--- src/rtl/pinlv_gen.sv ---
// Two-channel programmable square-wave generator with a validated, glitch-free
// config handshake. Channel 1 is channel 0 delayed by a configurable phase.
module pinlv_gen #(
    parameter int unsigned CNT_W = 32
) (
    input  logic             clk,
    input  logic             rst_n,
    input  logic             en,
    input  logic             cfg_valid,
    output logic             cfg_ready,
    input  logic [CNT_W-1:0] cfg_period,
    input  logic [CNT_W-1:0] cfg_high,
    input  logic [CNT_W-1:0] cfg_phase,
    output logic             cfg_err,
    output logic             sig_out,
    output logic             sig_out1,
    output logic             period_tick
);

    localparam logic [CNT_W-1:0] Zero = '0;
    localparam logic [CNT_W-1:0] One  = CNT_W'(1);
    localparam logic [CNT_W-1:0] Two  = CNT_W'(2);

    typedef enum logic {StIdle, StRun} state_e;

    state_e           state_q, state_d;
    logic [CNT_W-1:0] per_q, per_d, hi_q, hi_d, ph_q, ph_d;
    logic [CNT_W-1:0] pper_q, pper_d, phi_q, phi_d, pph_q, pph_d;
    logic             pend_q, pend_d, loaded_q, loaded_d;
    logic [CNT_W-1:0] cnt_q, cnt_d, cnt1_q, cnt1_d;
    logic             sig_q, sig_d, sig1_q, sig1_d, tick_q, tick_d, err_q, err_d;

    logic             xfer, cfg_legal, wrap, swap;
    logic [CNT_W-1:0] phase_init, cnt1_inc;

    // Handshake, validation, config swap, counters and registered outputs.
    always_comb begin
        state_d  = state_q;
        per_d    = per_q;
        hi_d     = hi_q;
        ph_d     = ph_q;
        pper_d   = pper_q;
        phi_d    = phi_q;
        pph_d    = pph_q;
        pend_d   = pend_q;
        loaded_d = loaded_q;
        cnt_d    = cnt_q;
        cnt1_d   = cnt1_q;
        err_d    = 1'b0;

        xfer      = cfg_valid && !pend_q;
        cfg_legal = (cfg_period >= Two) && (cfg_high >= One) && (cfg_high < cfg_period) &&
                    (cfg_phase < cfg_period);
        wrap      = (state_q == StRun) && (cnt_q == per_q - One);
        swap      = pend_q && ((state_q == StIdle) || wrap);

        if (xfer) begin
            if (cfg_legal) begin
                pper_d = cfg_period;
                phi_d  = cfg_high;
                pph_d  = cfg_phase;
                pend_d = 1'b1;
            end else begin
                err_d = 1'b1;
            end
        end

        // xfer needs !pend_q and swap needs pend_q, so the two never collide.
        if (swap) begin
            per_d    = pper_q;
            hi_d     = phi_q;
            ph_d     = pph_q;
            pend_d   = 1'b0;
            loaded_d = 1'b1;
        end

        // Channel-1 start value (per - ph) mod per; ph < per always holds.
        phase_init = (ph_d == Zero) ? Zero : (per_d - ph_d);
        cnt1_inc   = (cnt1_q == per_q - One) ? Zero : (cnt1_q + One);

        unique case (state_q)
            StIdle: begin
                cnt_d  = Zero;
                cnt1_d = Zero;
                if (en && loaded_q) begin
                    state_d = StRun;
                    cnt1_d  = phase_init;
                end
            end
            StRun: begin
                if (wrap) begin
                    cnt_d = Zero;
                    if (!en) begin
                        state_d = StIdle;
                        cnt1_d  = Zero;
                    end else if (swap) begin
                        cnt1_d = phase_init;
                    end else begin
                        cnt1_d = cnt1_inc;
                    end
                end else begin
                    cnt_d  = cnt_q + One;
                    cnt1_d = cnt1_inc;
                end
            end
            default: state_d = StIdle;
        endcase

        sig_d  = (state_d == StRun) && (cnt_d < hi_d);
        sig1_d = (state_d == StRun) && (cnt1_d < hi_d);
        tick_d = (state_d == StRun) && (cnt_d == Zero);
    end

    // State and output registers with synchronous active-high reset.
    always_ff @(posedge clk) begin
        if (rst_n) begin
            state_q  <= StIdle;
            per_q    <= '0;
            hi_q     <= '0;
            ph_q     <= '0;
            pper_q   <= '0;
            phi_q    <= '0;
            pph_q    <= '0;
            pend_q   <= 1'b0;
            loaded_q <= 1'b0;
            cnt_q    <= '0;
            cnt1_q   <= '0;
            sig_q    <= 1'b0;
            sig1_q   <= 1'b0;
            tick_q   <= 1'b0;
            err_q    <= 1'b0;
        end else begin
            state_q  <= state_d;
            per_q    <= per_d;
            hi_q     <= hi_d;
            ph_q     <= ph_d;
            pper_q   <= pper_d;
            phi_q    <= phi_d;
            pph_q    <= pph_d;
            pend_q   <= pend_d;
            loaded_q <= loaded_d;
            cnt_q    <= cnt_d;
            cnt1_q   <= cnt1_d;
            sig_q    <= sig_d;
            sig1_q   <= sig1_d;
            tick_q   <= tick_d;
            err_q    <= err_d;
        end
    end

    assign cfg_ready   = !pend_q;
    assign cfg_err     = err_q;
    assign sig_out     = sig_q;
    assign sig_out1    = sig1_q;
    assign period_tick = tick_q;

endmodule

--- config.mk ---
export PLATFORM = ihp-sg13g2
export DESIGN_NAME = pinlv_gen
export DESIGN_NICKNAME = d
export VERILOG_FILES = /design/src/rtl/pinlv_gen.sv
export SDC_FILE = /design/constraint.sdc
export NUM_CORES = 1
export LEC_CHECK = 0
export ABC_AREA = 1
export BUFFER_PORTS_ARGS = -buffer_cell sg13g2_buf_2
export CORE_UTILIZATION = 60
export DETAILED_ROUTE_END_ITERATION = 6
export PLACE_DENSITY = 0.8
export RECOVER_POWER = 25
export SYNTH_ARGS = -nofsm -noshare
export SYNTH_HDL_FRONTEND = slang
export SYNTH_SLANG_ARGS = --single-unit
--- constraint.sdc ---
create_clock -name clk -period 15.1 [get_ports clk]
set_clock_uncertainty 0.15 [all_clocks]
set_input_delay 0.755 -clock clk [delete_from_list [all_inputs] [get_ports clk]]
set_output_delay 0.755 -clock clk [all_outputs]
set_load 0.03 [all_outputs]
### Word level (Yosys, flattened, before mapping)

Cells that the tools add are included.

| operators by class | value |
|---|---|
| add/sub/neg operators | 4 |
| $mul | 0 |
| div/mod/pow operators | 0 |
| $lt $le $gt $ge | 6 |
| eq/ne operators | 2 |
| shift-type cells | 0 |
| muxes and demuxes | 17 |
| bitwise operators | 2 |
| reductions and logical operators | 17 |

Operators by type and width:

| operator | number |
|---|---|
| two-way mux 32 bit | 10 |
| < comparator 32 bit | 4 |
| one-hot mux 32 bit (2 select lines) | 2 |
| adder 32 x 1 -> 32 bit, second input constant | 2 |
| == test 32 bit | 2 |
| logical NOT 32 bit | 2 |
| >= comparator 32 x 1 -> 1 bit, second input constant | 1 |
| >= comparator 32 x 2 -> 1 bit, second input constant | 1 |
| subtractor 32 x 1 -> 32 bit, second input constant | 1 |
| subtractor 32 bit | 1 |
| logical AND 1 bit | 10 |
| two-way mux 1 bit | 4 |
| OR reduction 2 bit | 2 |
| NOT 1 bit | 2 |
| one-hot mux 1 bit (2 select lines) | 1 |
| AND reduction 2 bit | 1 |
| logical NOT 1 bit | 1 |
| logical OR 1 bit | 1 |

| word-level totals | value |
|---|---|
| flip-flop bits (word level) | 263 |
| latch bits | 0 |
| bits in writable memories | 0 |
| bits in read-only memories | 0 |
| output and inout bits | 5 |
| memories | 0 |

### Longest topological paths before layout

Gate-level depths: netlist of the first run.

| depth | value |
|---|---|
| depth after elaboration | 14 |
| gate-level depth with buffers | 75 |
| depth with buffers taken out | 67 |

### Worst setup path before layout of the first run

Ideal clock, no wire load.

| path | value |
|---|---|
| path type | register to register |
| start point | register per_q[0] |
| end point | register sig1_q, in the netlist sig_out1 |
| library setup time | 0.124 ns |
| data arrival time | 4.795 ns |
| path slack | 10.031 ns |
| cell stages (with the launch flop) | 72 |
| clock period less this slack | 5.069 ns |
| cells stage by stage | dfrbpq_1 -> buf_8 -> nor2_2 -> nand4_1 -> nor3_2 -> nand4_1 -> buf_2 -> nor3_2 -> nand4_1 -> nor3_2 -> nand4_1 -> buf_2 -> nor3_2 -> nand4_1 -> buf_4 -> nor3_2 -> nand3_1 -> nor2_2 -> [... 36 more ...] -> nand2_1 -> nand3_1 -> nand2_1 -> nand2_1 -> nand2_1 -> nand2_1 -> nand2_1 -> nand2_1 -> nand2_1 -> nand2_1 -> nand2_1 -> nand2_1 -> nand2_1 -> nand2_1 -> nand2_1 -> nand2_1 -> nand2_1 -> a21oi_1 |

| on the way | value |
|---|---|
| cells in the longest elaborated chain, start to end | 14 |

RTL lines:

| what | RTL line | text |
|---|---|---|
| from (decl) | 27 | `logic [CNT_W-1:0] per_q, per_d, hi_q, hi_d, ph_q, ph_d;` |
| from (signal assigned) | 134 | `per_q <= per_d;` |
| subtractor 32 x 1 -> 32 bit | 54, 79 |  |
| == test 32 bit | 54 | `wrap = (state_q == StRun) && (cnt_q == per_q - One);` |
| logical AND 1 bit | 54 |  |
| logical OR 1 bit | 55 | `swap = pend_q && ((state_q == StIdle) \|\| wrap);` |
| logical AND 1 bit | 55 |  |
| two-way mux 32 bit | 69 | `if (swap) begin` |
| subtractor 32 bit / logical NOT 32 bit (equally long branches) | 78 | `phase_init = (ph_d == Zero) ? Zero : (per_d - ph_d);` |
| two-way mux 32 bit | 78 |  |
| two-way mux 32 bit | 96 | `end else if (swap) begin` |
| two-way mux 32 bit | 93 | `if (!en) begin` |
| two-way mux 32 bit | 91 | `if (wrap) begin` |
| one-hot mux 32 bit (2 select lines) | 81 | `unique case (state_q)` |
| < comparator 32 bit | 110 | `sig1_d = (state_d == StRun) && (cnt1_d < hi_d);` |
| logical AND 1 bit (*) | 110 |  |
| to (signal assigned) | 145 | `sig1_q <= sig1_d;` |
| to (decl) | 31 | `logic sig_q, sig_d, sig1_q, sig1_d, tick_q, tick_d, err_q, err_d;` |

Every way passes the cells marked *; elsewhere a longest branch is shown, timed or not.
A chain may end at the register's enable or synchronous reset.

### Worst setup path after layout of the first run

Ends and elaborated chain as after synthesis.

==> reports/metrics.cfg, run 1 <==
[die]
rows=60
die_area_mm2=0.0704
die_w_um=265
core_area_mm2=0.0521
tap_cells=0
die_h_um=265
boundaryPins=105
initial_core_util_pct=61.0

[placed_design]
gp_congestion=0.585
dp_worst_setup_slack_ns=7.73
hpwl_um=57900
placedCellCount=2876
dpl_cell_area_mm2=0.0343
numPortBuffers=104

[detailed_routing]
drtIter0Drc=1146
vias=17200
wl_um=70100
postRouteAntennaNets=0
dr.pass1.iters=4
via_per_inst=5.86
wl_per_cell_um=24.0
drc_errors=0

[pwr]
max-vdd-ir-drop_uv=1410
power.density_mw_per_mm2=56.7
p_total_mw=2.06
leakage_nw=1170

[synth]
seq_area_frac_synth_pct=40.5
synth_warnings=1
synth_cells=2506
synth_top_area_share_pct=40.5
ys_top_cells_by_count=nor2_1, nand2_1, inv_1
ys_types=36
avgSynthCellArea_um2=12.7
ys_ff_latch=263
synth_top_cells_by_area=dfrbpq_1, nor2_1, nand2_1, a21oi_1, o21ai_1
yosysMostFrequentCell=nor2_1
synth_top_area_cell=dfrbpq_1
synthFlopType=dfrbpq_1
synth_area_mm2=0.0318

[setup_path]
rr_worst_depth=60
crit_start=per_q[0]
endpoint_kind=register
startpoint_type=register
rr_startpoint=per_q[0]
path_common_cell=nand2_1
arrival_ns=7.60
path_class=reg2reg
slowest_stage=nor2_1
crit_end=sig_out1
timing.rr.end=sig_out1
rrSetupSlack_ns=7.55
path_max_fanout=8
cp_data_required_time_ns=15.14
max_stage_delay_ns=0.33

[global_routing]
metal4_usage_pct=1.10
grt_use_total_pct=13.0
grt_pass1_wl_um=108000
gr-usage-metal2_pct=28.4
globalRouteOverflowTotal=0
grt_max_degree=9
busiest_layer=Metal2
grt_pass1_vias=16700
antenna_found_initial=0
use_metal3_pct=23.0

[cells_and_area]
layout-drive-gt1-share_pct=7.62
layout.nets=3020
finish.utilization_pct=69.7
area_growth_pct=14.2
final_cell_area_mm2=0.0363
n_fill_cell=2608
diodes=0
fin_cells=2926

[flow_run]
drv_cap=0

[clock_network]
postCtsSetupBuffers=0
clk_latency_ns=0.31
clk_pin_slew_ns=0.03
cts-root-buf=buf_8
htree_levels=3
cts_resized=0
cts_hold_buffers=0
cts_tree=built
cts_buffers=42
clock-sinks=263
clock_path_buffers=3

[sta]
fin_crit_sh_pct=50.0
finalSetupViolCount=0
period_minus_slack_ns=7.55
hold_viol_final=0
grt_setup_unrepaired=no
slew-limit-headroom_pct=81.6
fin_ws_ns=7.55
worst_pin_slew_ns=0.461
drv_fanout=0
fmax_ghz=0.132
tns_ns=0
drv_slew=0
hold_ws_ns=0.142

[min_path]
min_path_type=reg2reg

[outcome]
status=finished, final reports clean

==> layout make-up <==
| cell class | instances | area, um^2 | area share [%] |
|---|---|---|---|
| clock inverters | 1 | 5.44 | 0.0150 |
| clock buffers | 49 | 2030 | 5.58 |
| flip-flops and latches | 263 | 12900 | 35.5 |
| inverters | 331 | 1810 | 4.97 |
| multi-input cells | 1790 | 15900 | 43.7 |
| tie cells | 263 | 1910 | 5.25 |
| repair buffers | 229 | 1840 | 5.06 |
==> sequential cells by signal (all words and copies together), names as in the netlist <==
name         flops
cfg_err          1
cnt1_q          32
cnt_q           32
hi_q            32
loaded_q         1
pend_q           1
per_q           32
period_tick      1
ph_q            32
phi_q           32
pper_q          32
pph_q           32
sig_out          1
sig_out1         1
state_q          1
==> worst max-delay path, delay by kind of cell, from the launching register on <==
family                 cells  cell delay (ns)
AND/OR/NAND/NOR           45             4.79
buffers and inverters     10             1.70
flip-flops                 1             0.23
XOR/XNOR                   1             0.13
AO/OA/AOI/OAI              4             0.41
==> logic make-up (layout without fill, tap and decap cells) <==
kind of cell	count (synthesis)	after routing	share of synthesized area, %
compound gates	497	497	14.6
xor+xnor	79	79	3.60
buf+inv	452	610	9.65
flops	263	263	40.5
other cells	1	263	0.0228
simple gates	1214	1214	31.6
==> placed cells by master, fill, tap and decap left out, types with 2 or more instances in the layout <==
master / instances
nor2_1: 370
nand2_1: 361
inv_1: 329
dfrbpq_1: 263
tiehi: 263
a21oi_1: 247
o21ai_1: 199
nand3_1: 162
buf_1: 131
buf_2: 98
xnor2_1: 65
nor2b_1: 48
nand2b_1: 46
nor3_1: 45
buf_16: 40
nand2_2: 38
a22oi_1: 37
and2_1: 34
nand4_1: 29
nor4_1: 26
nor2_2: 16
xor2_1: 14
nand3b_1: 13
nor3_2: 13
buf_8: 9
a221oi_1: 7
a21o_1: 4
or2_1: 4
and4_1: 3
inv_2: 3
a21oi_2: 3
nor2b_2: 2
and3_1: 2
==> where the power goes <==
| part | internal [mW] | total [mW] | switching, mW |
|---|---|---|---|
| clock network | 0.427 | 0.645 | 0.217 |
| registers | 1.00 | 1.02 | 0.0180 |
| logic | 0.137 | 0.398 | 0.262 |
| total | 1.56 | 2.06 | 0.497 |
==> layer usage <==
metal	vias up	wire length (um)
Metal1	8882	-
Metal2	7637	30900
Metal5	-	22
Metal3	627	34300
Metal4	8	4820
==> how the worst min path moves through the flow <==
| stage | from | end | slack [ns] | cells past startpoint |
|---|---|---|---|---|
| 6_report | pph_q[12] | pph_q[12] | 0.14 | 2 |
| 5_1_grt | pph_q[6] | pph_q[6] | 0.16 | 2 |
| 4_1_cts | pph_q[8] | pph_q[8] | 0.14 | 2 |
| 3_5_place_dp | pph_q[8] | pph_q[8] | 0.14 | 2 |
| 3_3_place_gp | pph_q[12] | pph_q[12] | 0.13 | 2 |
| 2_1_floorplan | pph_q[6] | pph_q[6] | 0.12 | 2 |
Note: power is estimated with default switching activity, not from simulation.
==> inputs of run 2 (changes only) <==
==> constraint.sdc (replaced) <==
create_clock -name clk -period 7.6 [get_ports clk]
set_clock_uncertainty 0.15 [all_clocks]
set_input_delay 0.38 -clock clk [delete_from_list [all_inputs] [get_ports clk]]
set_output_delay 0.38 -clock clk [all_outputs]
set_load 0.03 [all_outputs]
==> reports/metrics.cfg, run 2 (same netlist as run 1, synthesis figures left out) <==
[detailed_routing]
wl_metal4_um=4690
via_per_inst=5.88
drtIter0Drc=1303
dr.pass1.iters=5
wl_um=70500
drc_errors=0
postRouteAntennaNets=0
vias=17300
metal3WireLength_um=34200
wl_metal2_um=31600
wl_per_cell_um=24.0

[clock_network]
cts_hold_buffers=0
clock-sinks=263
cts-root-buf=buf_8
htree_levels=3
clock_path_buffers=3
clk_pin_slew_ns=0.03
clk_latency_ns=0.32
cts_buffers=42
cts_tree=built

[pwr]
power.density_mw_per_mm2=113
max-vdd-ir-drop_uv=2700
leakage_nw=1170

[cells_and_area]
n_fill_cell=2570
final_common_cell=nor2_1
fin_cells=2936
area_growth_pct=14.5
layout.nets=3030
layout-drive-gt1-share_pct=7.73
final_cell_area_mm2=0.0364
diodes=0
layout_common_cells=nor2_1, nand2_1, inv_1
finish.utilization_pct=69.9

[sta]
drv_slew=0
fin_crit_sh_pct=92.0
drv_fanout=0
hold_viol_final=0
tns_ns=0
fin_ws_ns=0.605
period_minus_slack_ns=6.99
fmax_ghz=0.143
worst_pin_slew_ns=0.535
finalSetupViolCount=0
slew-limit-headroom_pct=78.7

[placed_design]
numPortBuffers=104
placedCellCount=2878
dpl_cell_area_mm2=0.0343
hpwl_um=58400
gp_congestion=0.577
dp_worst_setup_slack_ns=0.647

[setup_path]
path_max_fanout=8
path_buf_inv=8
arrival_ns=7.04
endpoint_kind=register
cp.depth=61
rr_startpoint=per_q[0]
path_common_cell=nand2_2
cp_top_family=simple AND/OR/NAND/NOR gates
cp_data_required_time_ns=7.65
max_stage_delay_ns=0.26
rrSetupSlack_ns=0.61
startpoint_type=register
crit_start=per_q[0]
slowest_stage=nand4_1
path_class=reg2reg
rr_worst_depth=61
timing.rr.end=sig_out1

[outcome]
status=finished, final reports clean

[die]
initial_core_util_pct=61.0
die_w_um=265
die_h_um=265
boundaryPins=105
tap_cells=0
die_area_mm2=0.0704
rows=60
core_area_mm2=0.0521

[global_routing]
grt_use_total_pct=13.0
grt_max_degree=9
grt_pass1_wl_um=108000
antenna_found_initial=0
globalRouteOverflowTotal=0
grt_pass1_vias=16800

[flow_run]
drv_cap=0

[min_path]
whs_path_depth=3
hold_start=cfg_valid
min_path_type=in2reg
hold_path_end=cfg_err

run 2: worst max path at each step:
stage | to
finish | sig_out1
global route | sig_out1
CTS | sig_out1
detailed placement | sig_out1
global placement | sig_out1
floorplan | sig_out1
run 2: area by class of cell:
| class | count | area [um^2] | share of cell area, % |
|---|---|---|---|
| clock inverter | 1 | 5.44 | 0.0149 |
| sequential | 263 | 12900 | 35.4 |
| tie | 263 | 1910 | 5.24 |
| multi-input combinational | 1790 | 15900 | 43.5 |
| timing repair buffer | 239 | 1930 | 5.30 |
| clock buffer | 49 | 2030 | 5.56 |
| inverter | 331 | 1810 | 4.96 |
run 2: stage by stage:
| stage | total power [mW] | hold WS [ns] |
|---|---|---|
| detailed placement | 2.82 | 0.136 |
| global placement | 2.80 | 0.131 |
| global route | 4.27 | 0.0763 |
| floorplan | 2.64 | 0.119 |
| finish | 4.12 | 0.111 |
| CTS | 4.09 | 0.0777 |
run 2: routing by layer:
layer   global-route usage (%)  share of wire, %  vias to the layer above
Metal5                       0             0.034                        -
Metal3                    22.8                49                      654
Metal2                    28.6                45                     7716
Metal4                    1.09               6.7                        6
Metal1                       -                 -                     8902
run 2: worst min-delay path, delay by kind of cell:
kind / cells / cell delay [ns]
simple gates: 2 / 0.10
buf+inv: 1 / 0.06
run 2: repair_timing:
action | 4_1_cts | 5_1_grt
setup buffers | 0 | 8
gates resized for setup | 0 | 0
endpoints found under the setup margin | 0 | 3
run 2: power breakdown:
part	internal, mW	switching [mW]
clock network	0.848	0.425
registers	1.99	0.0346
logic	0.279	0.542
==> inputs of run 3 (changes only) <==
--- a/config.mk
+++ b/config.mk
@@ -9,7 +9,7 @@
 export BUFFER_PORTS_ARGS = -buffer_cell sg13g2_buf_2
 export CORE_UTILIZATION = 60
 export DETAILED_ROUTE_END_ITERATION = 6
-export PLACE_DENSITY = 0.8
+export PLACE_DENSITY = 0.82
 export RECOVER_POWER = 25
 export SYNTH_ARGS = -nofsm -noshare
 export SYNTH_HDL_FRONTEND = slang
==> constraint.sdc (replaced) <==
create_clock -name clk -period 7.6 [get_ports clk]
set_clock_uncertainty 0.15 [all_clocks]
set_input_delay 0.38 -clock clk [delete_from_list [all_inputs] [get_ports clk]]
set_output_delay 0.38 -clock clk [all_outputs]
set_load 0.05 [all_outputs]
==> reports/metrics.cfg, run 3 (same netlist as run 1, synthesis figures left out) <==
[outcome]
status=finished, final reports clean

[cells_and_area]
area_growth_pct=14.3
n_fill_cell=2612
layout_common_cells=nor2_1, nand2_1, inv_1
layout-drive-gt1-share_pct=7.72
layout.nets=3023
final_cell_area_mm2=0.0364
finish.utilization_pct=69.7
diodes=0
final_common_cell=nor2_1
fin_cells=2929

[global_routing]
globalRouteOverflowTotal=0
grt_max_degree=9
gr-usage-metal2_pct=29.6
metal4_usage_pct=0.934
use_metal3_pct=23.0
busiest_layer=Metal2
antenna_found_initial=0
grt_use_total_pct=13.2
grt_pass1_wl_um=110000
grt_pass1_vias=17100

[placed_design]
dp_worst_setup_slack_ns=0.713
dpl_cell_area_mm2=0.0343
gp_congestion=0.569
placedCellCount=2876
hpwl_um=58700
numPortBuffers=104

[sta]
hold_viol_final=0
drv_fanout=0
fin_ws_ns=0.721
finalSetupViolCount=0
slew-limit-headroom_pct=79.6
drv_slew=0
grt_setup_unrepaired=no
worst_pin_slew_ns=0.511
fmax_ghz=0.145
tns_ns=0
fin_crit_sh_pct=90.5
hold_ws_ns=0.0809
period_minus_slack_ns=6.88

[pwr]
seqPwrFrac_pct=49.2
p_int_mw=3.11
leakage_nw=1170
p_total_mw=4.11
switching_share_pct=24.3
combPwrFrac_pct=19.7
power.density_mw_per_mm2=113
max-vdd-ir-drop_uv=2220
p_switching_mw=0.997
pwr-share-clk_pct=31.1

[clock_network]
cts_buffers=42
clock-sinks=263
cts-root-buf=buf_8
clock_path_buffers=3
cts_tree=built
cts_hold_buffers=0
clk_pin_slew_ns=0.03
clk_latency_ns=0.31
htree_levels=3

[setup_path]
cp_data_required_time_ns=7.63
endpoint_kind=register
max_stage_delay_ns=0.25
slowest_stage=nand4_1
path_class=reg2reg
path_common_cell=nand2_2
rr_worst_depth=62
path_max_fanout=8
startpoint_type=register
arrival_ns=6.91

[detailed_routing]
drtIter0Drc=1251
via_per_inst=5.93
wl_um=71200
vias=17400
wl_per_cell_um=24.3
postRouteAntennaNets=0
dr.pass1.iters=4
drc_errors=0

[die]
die_w_um=265
tap_cells=0
rows=60
boundaryPins=105
core_area_mm2=0.0521
initial_core_util_pct=61.0
die_area_mm2=0.0704
die_h_um=265

[min_path]
whs_path_depth=2
min_path_type=in2reg

[flow_run]
drv_cap=0

-- run 3: cell count changes in the layout (fill, tap and decap cells not counted), sizes merged --
cell / previous run / this run
buf: 288 / 281
-- run 3: final timing paths --
| kind | slack (ns) | startpoint | to |
|---|---|---|---|
| worst max-delay path | 0.72 | per_q[0] | sig_out1 |
| worst min-delay path | 0.08 | rst_n | per_q[1] |
| worst max register to register | 0.72 | per_q[0] | sig_out1 |
| worst min register to register | 0.15 | phi_q[20] | phi_q[20] |
-- run 3: critical path: cells and delay by family (launching register included) --
| family | cells | cell delay [ns] |
|---|---|---|
| flip-flops | 1 | 0.24 |
| AO/OA/AOI/OAI | 2 | 0.22 |
| buffers and inverters | 5 | 0.86 |
| AND/OR/NAND/NOR | 55 | 5.26 |
-- run 3: cell type report --
| class | count | area, um^2 | area share (%) |
|---|---|---|---|
| multi-input cells | 1790 | 15900 | 43.6 |
| flip-flops and latches | 263 | 12900 | 35.4 |
| clock buffers | 49 | 2030 | 5.57 |
| tie cells | 263 | 1910 | 5.25 |
| repair buffers | 232 | 1870 | 5.14 |
| inverters | 331 | 1810 | 4.97 |
| clock inverters | 1 | 5.44 | 0.0150 |
-- run 3: power by group through the flow --
stage | registers (mW) | logic, mW | clock network (mW)
after global routing | 2.03 | 0.900 | 1.33
after floorplan | 2.02 | 0.615 | 0
final | 2.02 | 0.808 | 1.28
after global placement | 2.03 | 0.752 | 0
after CTS | 2.02 | 0.786 | 1.28
after detailed placement | 2.04 | 0.777 | 0
-- run 3: routing by layer --
layer,wire (um),share of wire [%]
Metal2,31800,45
Metal3,34400,48
Metal4,4970,7.0
Metal5,12,0.017
-- run 3: what timing repair did --
| item | 4_1_cts | 5_1_grt |
|---|---|---|
| setup endpoints to repair | 0 | 1 |
| setup buffers | 0 | 3 |
| resized for setup | 0 | 1 |
